**src/rtl/multicycle_controller_if.sv**
```systemverilog
// ----------------------------------------------------------------------------
// multicycle_controller_if
//   Signal bundle between the multicycle controller and the shared MIPS-subset
//   datapath (IR, ALU/multiplier, data memory, register file).
//
//   Datapath -> controller:
//     Instruction[31:0]  current IR contents
//     BranchTaken        ALU branch-condition result
//     MemReady           data memory access completes this cycle
//   Controller -> datapath:
//     IRWrite, PCWrite, PCSrc[1:0], RegWrite, RegDst, ALUSrc, MemToReg,
//     MemRead[1:0], MemWrite[1:0], Jal, ShiftControl, ALUControl[4:0],
//     InstrDone, Trap, State[2:0]
//
//   master: the controller side.  slave: the datapath side.
// ----------------------------------------------------------------------------
interface multicycle_controller_if;
    logic [31:0] Instruction;
    logic        BranchTaken;
    logic        MemReady;

    logic        IRWrite;
    logic        PCWrite;
    logic [1:0]  PCSrc;
    logic        RegWrite;
    logic        RegDst;
    logic        ALUSrc;
    logic        MemToReg;
    logic [1:0]  MemRead;
    logic [1:0]  MemWrite;
    logic        Jal;
    logic        ShiftControl;
    logic [4:0]  ALUControl;
    logic        InstrDone;
    logic        Trap;
    logic [2:0]  State;

    modport master (
        input  Instruction, BranchTaken, MemReady,
        output IRWrite, PCWrite, PCSrc, RegWrite, RegDst, ALUSrc, MemToReg,
               MemRead, MemWrite, Jal, ShiftControl, ALUControl, InstrDone,
               Trap, State
    );

    modport slave (
        output Instruction, BranchTaken, MemReady,
        input  IRWrite, PCWrite, PCSrc, RegWrite, RegDst, ALUSrc, MemToReg,
               MemRead, MemWrite, Jal, ShiftControl, ALUControl, InstrDone,
               Trap, State
    );
endinterface

```
**src/rtl/multicycle_controller.sv**
```systemverilog
// ----------------------------------------------------------------------------
// multicycle_controller
//   Sequencer for the multicycle MIPS-subset datapath. Each instruction walks
//   FETCH -> DECODE -> EXEC -> [MEM] -> [WB]; every control strobe is raised
//   only in the cycle the shared datapath consumes it. EXEC is stretched to
//   MUL_CYCLES cycles for mul, MEM is stretched until MemReady. Undecodable
//   instructions park the controller in TRAP until reset.
//
//   Ports:
//     Clk    rising-edge clock
//     Rst_n  asynchronous active-low reset; all outputs read 0 while low
//     bus    multicycle_controller_if.master (IR, handshakes, strobes, debug)
//
//   Parameter:
//     MUL_CYCLES  EXEC residency for mul, 1..15
// ----------------------------------------------------------------------------
module multicycle_controller #(
    parameter int unsigned MUL_CYCLES = 4
) (
    input  logic                    Clk,
    input  logic                    Rst_n,
    multicycle_controller_if.master bus
);

    typedef enum logic [2:0] {
        S_FETCH  = 3'd0,
        S_DECODE = 3'd1,
        S_EXEC   = 3'd2,
        S_MEM    = 3'd3,
        S_WB     = 3'd4,
        S_TRAP   = 3'd7
    } state_t;

    localparam logic [4:0] ALU_ADD  = 5'b00001;
    localparam logic [4:0] ALU_SUB  = 5'b00010;
    localparam logic [4:0] ALU_MUL  = 5'b00011;
    localparam logic [4:0] ALU_SLL  = 5'b00100;
    localparam logic [4:0] ALU_SRL  = 5'b00101;
    localparam logic [4:0] ALU_AND  = 5'b00110;
    localparam logic [4:0] ALU_OR   = 5'b00111;
    localparam logic [4:0] ALU_XOR  = 5'b01000;
    localparam logic [4:0] ALU_BEQ  = 5'b01100;
    localparam logic [4:0] ALU_NOR  = 5'b01101;
    localparam logic [4:0] ALU_SLT  = 5'b01110;
    localparam logic [4:0] ALU_BNE  = 5'b01111;  // also bgez
    localparam logic [4:0] ALU_BGTZ = 5'b10000;
    localparam logic [4:0] ALU_BLEZ = 5'b10001;
    localparam logic [4:0] ALU_BLTZ = 5'b10010;

    // Last mul_cnt value spent in EXEC; reaching it means MUL_CYCLES cycles.
    localparam logic [3:0] MUL_LAST = 4'(MUL_CYCLES - 1);

    // Instruction classification, recomputed every cycle from the IR.
    typedef struct packed {
        logic       legal;
        logic       is_j;
        logic       is_jal;
        logic       is_jr;
        logic       is_branch;
        logic       is_mul;
        logic       is_rtype;   // writes rd
        logic       is_imm;     // I-type ALU op, immediate operand
        logic       is_shift;   // shamt feeds ALU operand A
        logic       is_load;
        logic       is_store;
        logic [1:0] width;      // 01 word, 10 half, 11 byte
        logic [4:0] alu;
    } dec_t;

    state_t     state;
    logic [3:0] mul_cnt;
    dec_t       dec;

    logic [5:0] op;
    logic [5:0] funct;
    logic [4:0] rt;

    assign op    = bus.Instruction[31:26];
    assign funct = bus.Instruction[5:0];
    assign rt    = bus.Instruction[20:16];

    // rs, rd, shamt and the immediate belong to the datapath, not to decode.
    logic unused_instr_bits;
    assign unused_instr_bits = ^{bus.Instruction[25:21], bus.Instruction[15:6]};

    // ------------------------------------------------------------------------
    // Decode
    // ------------------------------------------------------------------------
    always_comb begin
        // NOTE: every field gets a default before the case so no path leaves
        // a combinational variable unassigned (which would infer a latch).
        dec = '0;
        case (op)
            6'h00: begin
                dec.legal    = 1'b1;
                dec.is_rtype = 1'b1;
                case (funct)
                    6'h20: dec.alu = ALU_ADD;
                    6'h22: dec.alu = ALU_SUB;
                    6'h24: dec.alu = ALU_AND;
                    6'h25: dec.alu = ALU_OR;
                    6'h26: dec.alu = ALU_XOR;
                    6'h27: dec.alu = ALU_NOR;
                    6'h2A: dec.alu = ALU_SLT;
                    6'h00: begin dec.alu = ALU_SLL; dec.is_shift = 1'b1; end
                    6'h02: begin dec.alu = ALU_SRL; dec.is_shift = 1'b1; end
                    6'h08: begin dec.is_jr = 1'b1; dec.is_rtype = 1'b0; end
                    default: dec.legal = 1'b0;
                endcase
            end
            6'h1C: begin
                // SPECIAL2: only mul is implemented.
                if (funct == 6'h02) begin
                    dec.legal  = 1'b1;
                    dec.is_mul = 1'b1;
                    dec.alu    = ALU_MUL;
                end
            end
            6'h01: begin
                // REGIMM: rt selects bltz (0) or bgez (1).
                dec.is_branch = 1'b1;
                if (rt == 5'b00000) begin
                    dec.legal = 1'b1;
                    dec.alu   = ALU_BLTZ;
                end else if (rt == 5'b00001) begin
                    dec.legal = 1'b1;
                    dec.alu   = ALU_BNE;
                end
            end
            6'h02: begin dec.legal = 1'b1; dec.is_j   = 1'b1; end
            6'h03: begin dec.legal = 1'b1; dec.is_jal = 1'b1; end
            6'h04: begin dec.legal = 1'b1; dec.is_branch = 1'b1; dec.alu = ALU_BEQ;  end
            6'h05: begin dec.legal = 1'b1; dec.is_branch = 1'b1; dec.alu = ALU_BNE;  end
            6'h06: begin dec.legal = 1'b1; dec.is_branch = 1'b1; dec.alu = ALU_BLEZ; end
            6'h07: begin dec.legal = 1'b1; dec.is_branch = 1'b1; dec.alu = ALU_BGTZ; end
            6'h08: begin dec.legal = 1'b1; dec.is_imm = 1'b1; dec.alu = ALU_ADD; end
            6'h0A: begin dec.legal = 1'b1; dec.is_imm = 1'b1; dec.alu = ALU_SLT; end
            6'h0C: begin dec.legal = 1'b1; dec.is_imm = 1'b1; dec.alu = ALU_AND; end
            6'h0D: begin dec.legal = 1'b1; dec.is_imm = 1'b1; dec.alu = ALU_OR;  end
            6'h0E: begin dec.legal = 1'b1; dec.is_imm = 1'b1; dec.alu = ALU_XOR; end
            6'h20: begin dec.legal = 1'b1; dec.is_load  = 1'b1; dec.width = 2'b11; dec.alu = ALU_ADD; end
            6'h21: begin dec.legal = 1'b1; dec.is_load  = 1'b1; dec.width = 2'b10; dec.alu = ALU_ADD; end
            6'h23: begin dec.legal = 1'b1; dec.is_load  = 1'b1; dec.width = 2'b01; dec.alu = ALU_ADD; end
            6'h28: begin dec.legal = 1'b1; dec.is_store = 1'b1; dec.width = 2'b11; dec.alu = ALU_ADD; end
            6'h29: begin dec.legal = 1'b1; dec.is_store = 1'b1; dec.width = 2'b10; dec.alu = ALU_ADD; end
            6'h2B: begin dec.legal = 1'b1; dec.is_store = 1'b1; dec.width = 2'b01; dec.alu = ALU_ADD; end
            default: ;
        endcase
    end

    // ------------------------------------------------------------------------
    // State sequencing
    // ------------------------------------------------------------------------
    always_ff @(posedge Clk or negedge Rst_n) begin
        // NOTE: sequential state uses non-blocking assignments so every flop
        // samples pre-edge values regardless of statement order.
        if (!Rst_n) begin
            state   <= S_FETCH;
            mul_cnt <= '0;
        end else begin
            case (state)
                S_FETCH: state <= S_DECODE;
                S_DECODE: begin
                    if (!dec.legal)
                        state <= S_TRAP;
                    else if (dec.is_j || dec.is_jal || dec.is_jr)
                        state <= S_FETCH;
                    else
                        state <= S_EXEC;
                end
                S_EXEC: begin
                    if (dec.is_branch) begin
                        state <= S_FETCH;
                    end else if (dec.is_mul) begin
                        if (mul_cnt < MUL_LAST) begin
                            mul_cnt <= mul_cnt + 4'd1;
                        end else begin
                            mul_cnt <= '0;
                            state   <= S_WB;
                        end
                    end else if (dec.is_load || dec.is_store) begin
                        state <= S_MEM;
                    end else begin
                        state <= S_WB;
                    end
                end
                S_MEM: begin
                    if (bus.MemReady)
                        state <= dec.is_store ? S_FETCH : S_WB;
                end
                S_WB:    state <= S_FETCH;
                S_TRAP:  state <= S_TRAP;
                default: state <= S_FETCH;
            endcase
        end
    end

    // ------------------------------------------------------------------------
    // Control strobes: decoded from registered state plus the IR
    // ------------------------------------------------------------------------
    always_comb begin
        bus.IRWrite      = 1'b0;
        bus.PCWrite      = 1'b0;
        bus.PCSrc        = 2'b00;
        bus.RegWrite     = 1'b0;
        bus.RegDst       = 1'b0;
        bus.ALUSrc       = 1'b0;
        bus.MemToReg     = 1'b0;
        bus.MemRead      = 2'b00;
        bus.MemWrite     = 2'b00;
        bus.Jal          = 1'b0;
        bus.ShiftControl = 1'b0;
        bus.ALUControl   = 5'b00000;
        bus.InstrDone    = 1'b0;
        bus.Trap         = 1'b0;
        bus.State        = 3'd0;

        // Rst_n gates the whole decode: the state register already holds
        // FETCH during reset, but FETCH itself raises IRWrite/PCWrite.
        if (Rst_n) begin
            bus.State = state;
            case (state)
                S_FETCH: begin
                    bus.IRWrite = 1'b1;
                    bus.PCWrite = 1'b1;
                end
                S_DECODE: begin
                    if (dec.legal) begin
                        if (dec.is_j || dec.is_jal) begin
                            bus.PCWrite   = 1'b1;
                            bus.PCSrc     = 2'b10;
                            bus.InstrDone = 1'b1;
                        end
                        if (dec.is_jal) begin
                            bus.RegWrite = 1'b1;
                            bus.Jal      = 1'b1;
                        end
                        if (dec.is_jr) begin
                            bus.PCWrite   = 1'b1;
                            bus.PCSrc     = 2'b11;
                            bus.InstrDone = 1'b1;
                        end
                    end
                end
                S_EXEC: begin
                    bus.ALUControl   = dec.alu;
                    bus.ALUSrc       = dec.is_imm | dec.is_load | dec.is_store;
                    bus.ShiftControl = dec.is_shift;
                    if (dec.is_branch) begin
                        bus.PCWrite   = bus.BranchTaken;
                        bus.PCSrc     = 2'b01;
                        bus.InstrDone = 1'b1;
                    end
                end
                S_MEM: begin
                    // Address operands stay selected for the whole access.
                    bus.ALUControl = ALU_ADD;
                    bus.ALUSrc     = 1'b1;
                    if (dec.is_load)
                        bus.MemRead = dec.width;
                    else
                        bus.MemWrite = dec.width;
                    bus.InstrDone = bus.MemReady & dec.is_store;
                end
                S_WB: begin
                    bus.RegWrite  = 1'b1;
                    bus.RegDst    = dec.is_rtype | dec.is_mul;
                    bus.MemToReg  = ~dec.is_load;
                    bus.InstrDone = 1'b1;
                end
                S_TRAP: bus.Trap = 1'b1;
                default: ;
            endcase
        end
    end

endmodule

```
**src/flat_wrapper.sv**
```systemverilog
// flat-port wrapper written by rule: the top's interface ports become plain ports
module multicycle_controller_flat 
#(
    parameter int unsigned MUL_CYCLES = 4
)
  (Clk, Rst_n, bus_Instruction, bus_BranchTaken, bus_MemReady, bus_IRWrite, bus_PCWrite, bus_PCSrc, bus_RegWrite, bus_RegDst, bus_ALUSrc, bus_MemToReg, bus_MemRead, bus_MemWrite, bus_Jal, bus_ShiftControl, bus_ALUControl, bus_InstrDone, bus_Trap, bus_State);
  multicycle_controller_if bus_i ();
  input  logic Clk;
  input  logic Rst_n;
  input wire logic [$bits(bus_i.Instruction)-1:0] bus_Instruction;
  input wire logic [$bits(bus_i.BranchTaken)-1:0] bus_BranchTaken;
  input wire logic [$bits(bus_i.MemReady)-1:0] bus_MemReady;
  output wire logic [$bits(bus_i.IRWrite)-1:0] bus_IRWrite;
  output wire logic [$bits(bus_i.PCWrite)-1:0] bus_PCWrite;
  output wire logic [$bits(bus_i.PCSrc)-1:0] bus_PCSrc;
  output wire logic [$bits(bus_i.RegWrite)-1:0] bus_RegWrite;
  output wire logic [$bits(bus_i.RegDst)-1:0] bus_RegDst;
  output wire logic [$bits(bus_i.ALUSrc)-1:0] bus_ALUSrc;
  output wire logic [$bits(bus_i.MemToReg)-1:0] bus_MemToReg;
  output wire logic [$bits(bus_i.MemRead)-1:0] bus_MemRead;
  output wire logic [$bits(bus_i.MemWrite)-1:0] bus_MemWrite;
  output wire logic [$bits(bus_i.Jal)-1:0] bus_Jal;
  output wire logic [$bits(bus_i.ShiftControl)-1:0] bus_ShiftControl;
  output wire logic [$bits(bus_i.ALUControl)-1:0] bus_ALUControl;
  output wire logic [$bits(bus_i.InstrDone)-1:0] bus_InstrDone;
  output wire logic [$bits(bus_i.Trap)-1:0] bus_Trap;
  output wire logic [$bits(bus_i.State)-1:0] bus_State;
  assign bus_i.Instruction = bus_Instruction;
  assign bus_i.BranchTaken = bus_BranchTaken;
  assign bus_i.MemReady = bus_MemReady;
  assign bus_IRWrite = bus_i.IRWrite;
  assign bus_PCWrite = bus_i.PCWrite;
  assign bus_PCSrc = bus_i.PCSrc;
  assign bus_RegWrite = bus_i.RegWrite;
  assign bus_RegDst = bus_i.RegDst;
  assign bus_ALUSrc = bus_i.ALUSrc;
  assign bus_MemToReg = bus_i.MemToReg;
  assign bus_MemRead = bus_i.MemRead;
  assign bus_MemWrite = bus_i.MemWrite;
  assign bus_Jal = bus_i.Jal;
  assign bus_ShiftControl = bus_i.ShiftControl;
  assign bus_ALUControl = bus_i.ALUControl;
  assign bus_InstrDone = bus_i.InstrDone;
  assign bus_Trap = bus_i.Trap;
  assign bus_State = bus_i.State;
  multicycle_controller #(.MUL_CYCLES(MUL_CYCLES)) u_core (.Clk(Clk), .Rst_n(Rst_n), .bus(bus_i));
endmodule
```
**config.mk**
```make
export PLATFORM = asap7
export DESIGN_NAME = multicycle_controller_flat
export DESIGN_NICKNAME = d
export VERILOG_FILES = /design/src/rtl/multicycle_controller_if.sv /design/src/rtl/multicycle_controller.sv /design/src/flat_wrapper.sv
export SDC_FILE = /design/constraint.sdc
export NUM_CORES = 1
export LEC_CHECK = 0
export BUFFER_PORTS_ARGS = -buffer_cell BUFx2_ASAP7_75t_R
export CAP_MARGIN = 20
export CORE_AREA = 1 1 8 8.2
export CORNER = TC
export DETAILED_ROUTE_END_ITERATION = 12
export DIE_AREA = 0 0 9 9.2
export GPL_ROUTABILITY_DRIVEN = 0
export GPL_TIMING_DRIVEN = 0
export PLACE_DENSITY = 0.64
export SETUP_SLACK_MARGIN = 50.0
export SYNTH_ARGS = -nofsm -noshare
export SYNTH_HDL_FRONTEND = slang
export SYNTH_SLANG_ARGS = --single-unit
```
**constraint.sdc**
```tcl
# times in ps, capacitances in fF
create_clock -name Clk -period 480 [get_ports Clk]
set_input_delay 72 -clock Clk [delete_from_list [all_inputs] [get_ports Clk]]
set_output_delay 72 -clock Clk [all_outputs]
set_load 3 [all_outputs]
```
==> run metrics, run 1 <==
Final min period=382 ps; Worst Path Required=408 ps; WL/cell=1.66 µm; Final WS setup=97.8 ps; DP Worst Slack=100 ps; PwrDens=5450 nW/µm²; utilization after layout=48.6%; cell area after placement=23.5 µm²; GR Util M3=12.2%; max-slew violations=0; non-filler instance count after layout=281; overall power=0.130 mW; synth top area cells=AND2x2 11%, DFFASRHQNx1 10%, AND3x1 7.9%, AO21x1 6.9%, NOR2x1 5.1%; top cell family by delay on the critical path=simple AND/OR/NAND/NOR gates; share of cells above drive strength 1=50.2%; worst reg2reg setup slack=209 ps; clk sink count=5; static leakage=21.7 nW; CTS tree=done; Hold Vio Cnt, Final=0; area leader, netlist=AND2x2; area grow syn2layout=25.5%; startpoint types=flip-flop; synthesized flop and latch total=5; Fill cells=328; Yosys Warn Count=1; Netlist cell types=38; Clk pin slew, worst setup/hold paths=12 ps; RSZ-0062 raised after global routing=no; Port Buffer Count=39; xor/xnor share of the synthesized area=2.54%; Die ar.=82.8 µm²; cts hold-fix bufs=0; post-route cell area=23.8 µm²; pin count of the biggest net entering global routing=11; WHS=30.7 ps; WP data arrival=310 ps; post-synthesis compound-gate area fraction=29.3%; Max Root-Sink Buffers=2; Worst slew margin=83.4%; GR Overflow Total=0; total routed wirelength=467 µm; CP max-delay cell=DFFASRHQNx1; first-pass GRT wire length=755 µm; H-tree depth=1; crit-path cells=BUFx3 > NAND2x1 > NOR2x1 > AND2x2 > AND2x2 > AO32x1 > OA31x2 > BUFx2; GR M2 Demand/Resource=17.5%; status=complete, no violations; cell mode on critical path=AND2x2; Worst Setup End Kind=output pin; Avg Inst Size Synth=0.104 µm²; FP Rows=26; die width=9 µm; vias in the first global route=1702; adder-cell share of the synthesized area=0%; Hold Crit Class=in2async; Nets=266; Tot GR Track Use=6.91%; starting density of the core=38.7%; placeable core area=48.9 µm²; Via Count=1853; cell count after synthesis=182; setup TNS=0 ps; Worst Max-Slew Pin Slew=53.1 ps; Pre-antenna DRT Iters=3; hpwl dp=375 µm; M4 layer usage reported by global route=1.89%; largest family of logic cells by synthesized area=simple AND/OR/NAND/NOR gates; critical path class=reg2out; I/O pins=60; most frequent cells in the layout=47 x BUFx2, 23 x AND2x2, 18 x INVx1; commonest non-fill, non-tap cell in the layout=BUFx2; Simple-Gate Fraction of Synth Area=44.5%; post-synth top area share=10.6%; worst vdd ir=1210 µV; die height=9.20 µm; Clock Latency Late Sink=36 ps; Worst Path Buf+Inv=2; Ant. Diodes=0; Antenna Violating Nets Remaining=0; 1st-iter DRT viols=63; Root Driver=BUFx2; Inserted Clock Buffers=3; Syn Std Cell Area=18.9 µm²; Setup violations, final=0; layer with the highest usage=M2; Post-CTS Resized=0; via/cell ratio=6.59; Final period util=79.6%; Final Skew=1.51 ps; # Max-Cap Violations=0; Post-CTS Setup Inserts=0; Cells after DPL=277; fmax=2620 MHz; drc violations=0; max incr delay on CP=55 ps; sequential area share after synthesis=10.0%; Worst Path Max Fanout=9
-- kinds of logic after synthesis --
group	count (synthesis)
compound gates	48
xor+xnor	3
buf+inv	35
flops	5
other cells	1
simple gates	90
-- state kept, by name, indices dropped and copies added, names as in the netlist --
signal and cells:
u_core.state 3, u_core.mul_cnt 2
-- power by group --
part / switching (mW) / internal [mW]
combinational: 0.0489 / 0.0484
sequential: 0.00197 / 0.0169
clock: 0.00514 / 0.00833
total: 0.0560 / 0.0736
-- cells in the mapped netlist (all sizes together) --
master	n
OAI21	3
OR3	6
OA21	9
AND3	18
NAND3	1
TIEHI	1
BUF	14
INV	21
AOI211	1
NAND2	4
XOR2	1
AO211	1
AO22	2
AO32	4
OR2	5
AND5	3
DFFASRHQN	5
AND2	24
XNOR2	2
OR4	9
AO221	3
AO21	17
AND4	9
AO31	1
OA211	5
NOR2	11
OA31	1
OAI22	1
-- routing by layer --
metal | routed length (µm) | vias up
M7 | 0 | -
M6 | 0 | 0
M5 | 16 | 0
M4 | 54 | 20
M3 | 212 | 126
M2 | 185 | 965
M1 | - | 742
-- area by class of cell --
type                            instances  area [µm²]  share of cell area (%)
Buffer                                 14        1.55                    6.51
Clock buffer                            4       0.292                    1.23
Inverter                               21        1.01                    4.24
Multi-Input combinational cell        141        14.4                    60.8
Sequential cell                         5        1.90                    7.98
Tap cell                               52        1.52                    6.38
Tie cell                                5       0.219                   0.921
Timing Repair Buffer                   39        2.84                    12.0
-- path summary, 6_finish.rpt --
| check | start | to | cells past startpoint |
|---|---|---|---|
| max in group asynchronous | Rst_n | u_core.state[1]$_DFFE_PN0P_ | 1 |
| setup / recovery | u_core.state[2]$_DFFE_PN0P_ | bus_ALUControl[2] | 8 |
| hold reg to reg | u_core.mul_cnt[1]$_DFFE_PN0P_ | u_core.mul_cnt[1]$_DFFE_PN0P_ | 1 |
| min in group Clk | u_core.mul_cnt[1]$_DFFE_PN0P_ | u_core.mul_cnt[1]$_DFFE_PN0P_ | 1 |
| hold / removal | Rst_n | u_core.mul_cnt[1]$_DFFE_PN0P_ | 1 |
| setup reg to reg | u_core.state[0]$_DFFE_PN0P_ | u_core.state[0]$_DFFE_PN0P_ | 7 |
Note: power is estimated with default switching activity, not from simulation.
==> run 2, diff against run 1 <==
ABC_AREA = 1   (was not set)
CORE_AREA = 1 1 8.2 8.4   (was 1 1 8 8.2)
DIE_AREA = 0 0 9.2 9.4   (was 0 0 9 9.2)
clock period = 375 ps   (was 480 ps; I/O delays follow)
==> run metrics, run 2 <==
cts hold-fix bufs=0 (unchanged); Nets=305 (+15%); post-route cell area=28.0 µm² (+18%); Root Driver=BUFx2; Antenna Violating Nets Remaining=0 (unchanged); Avg Inst Size Synth=0.103 µm² (-1.3%); drc violations=0 (unchanged); WHS=14.0 ps (-16.7 ps); first-pass GRT wire length=751 µm (-0.53%); CTS tree=done; die width=9.20 µm (+2.2%); most frequent cells in the layout=38 x BUFx2, 33 x NOR2x1, 30 x NAND2x1; status=complete, no violations; Biggest register=u_core.state; Clock Latency Late Sink=35 ps (about the same); I/O pins=60 (unchanged); critical path class=in2out; hpwl dp=363 µm (-3.3%); FP Rows=27 (+3.8%); Worst Path Required=319 ps (-89 ps); pin count of the biggest net entering global routing=8 (-3); starting density of the core=38.7% (about the same); Worst Setup End Kind=output pin; max incr delay on CP=32 ps (-23 ps); Inserted Clock Buffers=3 (unchanged); placeable core area=52.0 µm² (+6.3%); Clk pin slew, worst setup/hold paths=11 ps (about the same); Netlist cell types=30 (-21%); utilization after layout=53.9% (+5.3 points); Final Skew=1.35 ps (-0.157 ps); startpoint types=primary input; layer with the highest usage=M3; Via Count=1807 (-2.5%); Port Buffer Count=42 (+7.7%); Yosys Warn Count=1 (unchanged); crit-path cells=BUFx12f > NOR2x2 > NAND2x2 > BUFx6f > OAI22x1 > NOR2x1 > NAND2x2 > OAI21x1 > NOR2x1 > BUFx3; H-tree depth=1 (unchanged); commonest non-fill, non-tap cell in the layout=BUFx2; cell area after placement=24.9 µm² (+6.2%); Synth Flop Type=DFFASRHQNx1; area leader, netlist=NOR2x1; vias in the first global route=1781 (+4.6%); Setup violations, final=0 (unchanged); Die ar.=86.5 µm² (+4.4%); sequential area share after synthesis=9.43% (-0.59 points); synth top area cells=NOR2x1 15%, NAND2x1 13%, DFFASRHQNx1 9.4%, NAND3x1 7.2%, OAI21x1 6.4%; Worst R2R Start=u_core.state[0]$_DFFE_PN0P_; Worst Max-Slew Pin Slew=74.2 ps (+21.1 ps); Final WS setup=50.9 ps (-47.0 ps); area grow syn2layout=39.2%; M4 layer usage reported by global route=2.00% (+0.12 points); WL/cell=1.36 µm (-18%); max-slew violations=0 (unchanged); Tot GR Track Use=6.54% (-0.37 points); worst vdd ir=369 µV (-70%); synthesized flop and latch total=5 (unchanged); post-synth top area share=14.8% (+4.2 points); WP data arrival=268 ps (-42 ps); GR Util M3=13.9% (+1.7 points); synth cell count leaders=34 x NOR2x1, 31 x NAND2x1, 29 x INVx1; Regs by FF count=u_core.state x3, u_core.mul_cnt x2; Worst Path Max Fanout=6 (-3); clk sink count=5 (unchanged); Cells after DPL=296 (+6.9%); die height=9.40 µm (+2.2%); Final min period=324 ps; Syn Std Cell Area=20.1 µm² (+6.2%); # Max-Cap Violations=0 (unchanged); 1st-iter DRT viols=11 (-83%); non-filler instance count after layout=322 (+15%); GR M2 Demand/Resource=13.9% (-3.6 points); worst reg2reg setup slack=135 ps (-74 ps); Ant. Diodes=0 (unchanged); GR Overflow Total=0 (unchanged); PwrDens=2200 nW/µm² (-60%); Pre-antenna DRT Iters=2 (-1); FFs w/ async S/R, synth=100% (unchanged); Max Root-Sink Buffers=2 (unchanged); FF-to-FF End=u_core.state[2]$_DFFE_PN0P_; total routed wirelength=437 µm (-6.4%); Hold Vio Cnt, Final=0 (unchanged); max reg flops=3 (unchanged); share of cells above drive strength 1=40.7% (-9.5 points); worst reg-to-reg path cell count=8 (+1); cell count after synthesis=196 (+7.7%); Worst slew margin=76.8% (-6.6 points); via/cell ratio=5.61 (-15%); fmax=3090 MHz; overall power=0.0615 mW (-53%); setup TNS=0 ps (unchanged); CP max-delay cell=OAI21x1; count leader, synth=NOR2x1; Final period util=86.4%; DP Worst Slack=23.9 ps (-76.1 ps); static leakage=27.8 nW (+28%); RSZ-0062 raised after global routing=yes; Hold Crit Class=in2async
run 2: worst max path at each step:
| stage | start | to | slack, ps |
|---|---|---|---|
| final | bus_Instruction[31] | bus_ALUControl[3] | 51 |
| after global routing | bus_Instruction[31] | bus_ALUControl[3] | 44 |
| after CTS | bus_Instruction[30] | bus_ALUControl[4] | 51 |
| after detailed placement | bus_Instruction[31] | bus_ALUControl[3] | 24 |
| after global placement | bus_Instruction[28] | bus_ALUControl[1] | 24 |
| after floorplan | bus_Instruction[29] | bus_ALUControl[1] | 77 |
run 2: logic make-up after synthesis:
family / after synthesis / synth area share (%)
and+or+nand+nor: 114 / 57.7
buffers and inverters: 38 / 10.8
AOI/OAI and AO/OA: 36 / 20.3
DFF: 5 / 9.43
xor gates and xnor gates: 2 / 1.60
other: 1 / 0.218
run 2: where the power goes:
group          total [mW]  internal [mW]  switching (mW)
combinational      0.0322         0.0133          0.0189
clock              0.0167         0.0106         0.00606
sequential         0.0126         0.0126               0
run 2: routing by layer:
metal  share of wire, %  wire length, µm  vias to the layer above
M7                    0                0                        -
M6                    0                0                        0
M5                  3.9               17                        2
M4                  7.8               34                       25
M3                   49              214                       92
M2                   39              171                      924
M1                    -                -                      764
run 2: cell type report:
| cell class | instances | area [µm²] |
|---|---|---|
| fillers | 313 | 24.0 |
| clock buffers | 4 | 0.292 |
| repair buffers | 64 | 5.64 |
| plain buffers | 3 | 0.452 |
| inverters | 35 | 1.76 |
| well taps | 54 | 1.57 |
| multi-input cells | 152 | 16.2 |
| flip-flops and latches | 5 | 1.90 |
| tie cells | 5 | 0.219 |
run 2: critical path: cells and delay by family:
family                 cells  cell delay, ps
AO/OA/AOI/OAI              2              44
buffers and inverters      3              61
AND/OR/NAND/NOR            5             103
run 2: what timing repair did:
action,in CTS,in global routing
setup buffers,18,4
resized for setup,13,10
pin swaps,22,8
setup endpoints to repair,10,12
==> run 3, diff against run 2 <==
ABC_AREA = not set   (was 1)
CORE_AREA = 1 1 8 8.2   (was 1 1 8.2 8.4)
DIE_AREA = 0 0 9 9.2   (was 0 0 9.2 9.4)
PLACE_DENSITY = 0.7   (was 0.64)
==> run metrics, run 3 (same netlist as run 1, synthesis figures left out) <==
CP max-delay cell=DFFASRHQNx1; Hold Vio Cnt, Final=0 (unchanged); die height=9.20 µm (-2.1%); Worst slew margin=83.0% (+6.2 points); Worst Path Required=319 ps (about the same); top cell family by delay on the critical path=compound AO/OA/AOI/OAI gates; 1st-iter DRT viols=63 (+52); Fill cells=296 (-5.4%); I/O pins=60 (unchanged); CTS tree=done; Antenna Violating Nets Remaining=0 (unchanged); Clock Latency Late Sink=35 ps (about the same); Biggest register=u_core.state; Worst Max-Slew Pin Slew=54.3 ps (-19.8 ps); Via Count=1829 (+1.2%); Nets=274 (-10%); critical path class=reg2out; Worst Path Max Fanout=5 (-1); Setup violations, final=0 (unchanged); Root Driver=BUFx2; Hold Crit Class=in2async; RSZ-0062 raised after global routing=yes; Clk pin slew, worst setup/hold paths=12 ps (about the same); clk sink count=5 (unchanged); max incr delay on CP=59 ps (+27 ps); # Max-Cap Violations=0 (unchanged); GR Overflow Total=0 (unchanged); Ant. Diodes=0 (unchanged); FP Rows=26 (-3.7%); die width=9 µm (-2.2%); H-tree depth=1 (unchanged); Worst Path Buf+Inv=2 (-1); Pre-antenna DRT Iters=4 (+2); utilization after layout=51.2% (-2.7 points); placeable core area=48.9 µm² (-5.9%); Regs by FF count=u_core.state x3, u_core.mul_cnt x2; vias in the first global route=1637 (-8.1%); max-slew violations=0 (unchanged); most frequent cells in the layout=41 x BUFx2, 23 x AND2x2, 16 x INVx1, 16 x AND3x1, 15 x AO21x1; worst vdd ir=1540 µV (+320%); starting density of the core=38.7% (about the same); via/cell ratio=6.33 (+13%); area grow syn2layout=32.3%; WL/cell=1.58 µm (+17%); Max Root-Sink Buffers=2 (unchanged); startpoint types=flip-flop; Port Buffer Count=39 (-7.1%); Worst Setup End Kind=output pin; PwrDens=7350 nW/µm² (+230%); static leakage=24.2 nW (-13%); Die ar.=82.8 µm² (-4.3%); status=complete, no violations; hpwl dp=363 µm (+0.11%); max reg flops=3 (unchanged); setup TNS=0 ps (unchanged); Final Skew=1.48 ps (+0.127 ps); Final min period=340 ps (+15.7 ps); Final period util=90.6% (+4.2 points); Inserted Clock Buffers=3 (unchanged); drc violations=0 (unchanged); first-pass GRT wire length=734 µm (-2.3%); Tot GR Track Use=6.65% (+0.11 points); total routed wirelength=458 µm (+4.8%); crit-path cells=BUFx6f > NAND2x2 > NOR2x1 > AND2x2 > AND2x2 > AO32x1 > OA31x2 > BUFx6f; pin count of the biggest net entering global routing=11 (+3); share of cells above drive strength 1=53.6% (+13 points); commonest non-fill, non-tap cell in the layout=BUFx2; WP data arrival=284 ps (+16 ps); fmax=2940 MHz (-4.6%)
## run 3: area by class of cell
type,count,area (µm²),share of cell area (%)
sequential,5,1.90,7.57
multi-input combinational,141,14.6,58.4
buffer,14,1.68,6.70
tie,5,0.219,0.874
timing repair buffer,47,3.79,15.1
tap,52,1.52,6.06
inverter,21,1.04,4.14
clock buffer,4,0.292,1.16
## run 3: worst register-to-register path, delay by kind of cell (launching register included)
family	cells	stage delay (ps)
buf+inv	3	63
simple gates	3	102
flops	1	59
compound gates	2	49
## run 3: timing repair
action                     4_1_cts  5_1_grt
gates resized for setup         11        5
setup endpoints to repair       13       13
pin swaps                        5        1
gates cloned                     0        0
setup buffers                    6        2
hold buffers                     0        0
## run 3: path summary, 6_finish.rpt
path / startpoint / endpoint / slack (ps) / depth (start not counted)
min in group Clk: u_core.mul_cnt[1]$_DFFE_PN0P_ / u_core.mul_cnt[1]$_DFFE_PN0P_ / 77 / 1
worst max register to register: u_core.state[0]$_DFFE_PN0P_ / u_core.state[0]$_DFFE_PN0P_ / 86 / 8
worst max-delay path: u_core.state[0]$_DFFE_PN0P_ / bus_ALUControl[2] / 35 / 8
worst min-delay path: Rst_n / u_core.state[0]$_DFFE_PN0P_ / 16 / 1
worst min register to register: u_core.mul_cnt[1]$_DFFE_PN0P_ / u_core.mul_cnt[1]$_DFFE_PN0P_ / 77 / 1
max in group asynchronous: Rst_n / u_core.state[1]$_DFFE_PN0P_ / 346 / 1
## run 3: routing by layer
metal | track usage (%) | routed length (µm) | vias up
M6 | 0 | 0 | 0
M2 | 16.5 | 183 | 942
M1 | - | - | 758
M4 | 2.09 | 59 | 18
M7 | 0 | 0 | -
M3 | 11.8 | 196 | 111
M5 | 2.18 | 18 | 0
## run 3: power by group
group	switching [mW]	internal (mW)	total, mW
Clock	0.00626	0.0107	0.0169
Sequential	0.00315	0.0216	0.0248
Combinational	0.0676	0.0746	0.142
Total	0.0771	0.107	0.184
## run 3: stage by stage
| step | cells | cell area (µm²) | setup WS (ps) | total power, mW | hold slack [ps] |
|---|---|---|---|---|---|
| 2_1_floorplan | 186 | 19.1 | 75.9 | 0.127 | 35.1 |
| 3_3_place_gp | 277 | 23.5 | 24.9 | 0.148 | 54.2 |
| 3_5_place_dp | 277 | 23.5 | 26.5 | 0.148 | 54.4 |
| 4_1_cts | 287 | 24.7 | 34.4 | 0.183 | 15.2 |
| 5_1_grt | 289 | 25.0 | 26.6 | 0.191 | 14.1 |
| 6_report | 289 | 25.0 | 35.2 | 0.184 | 15.7 |
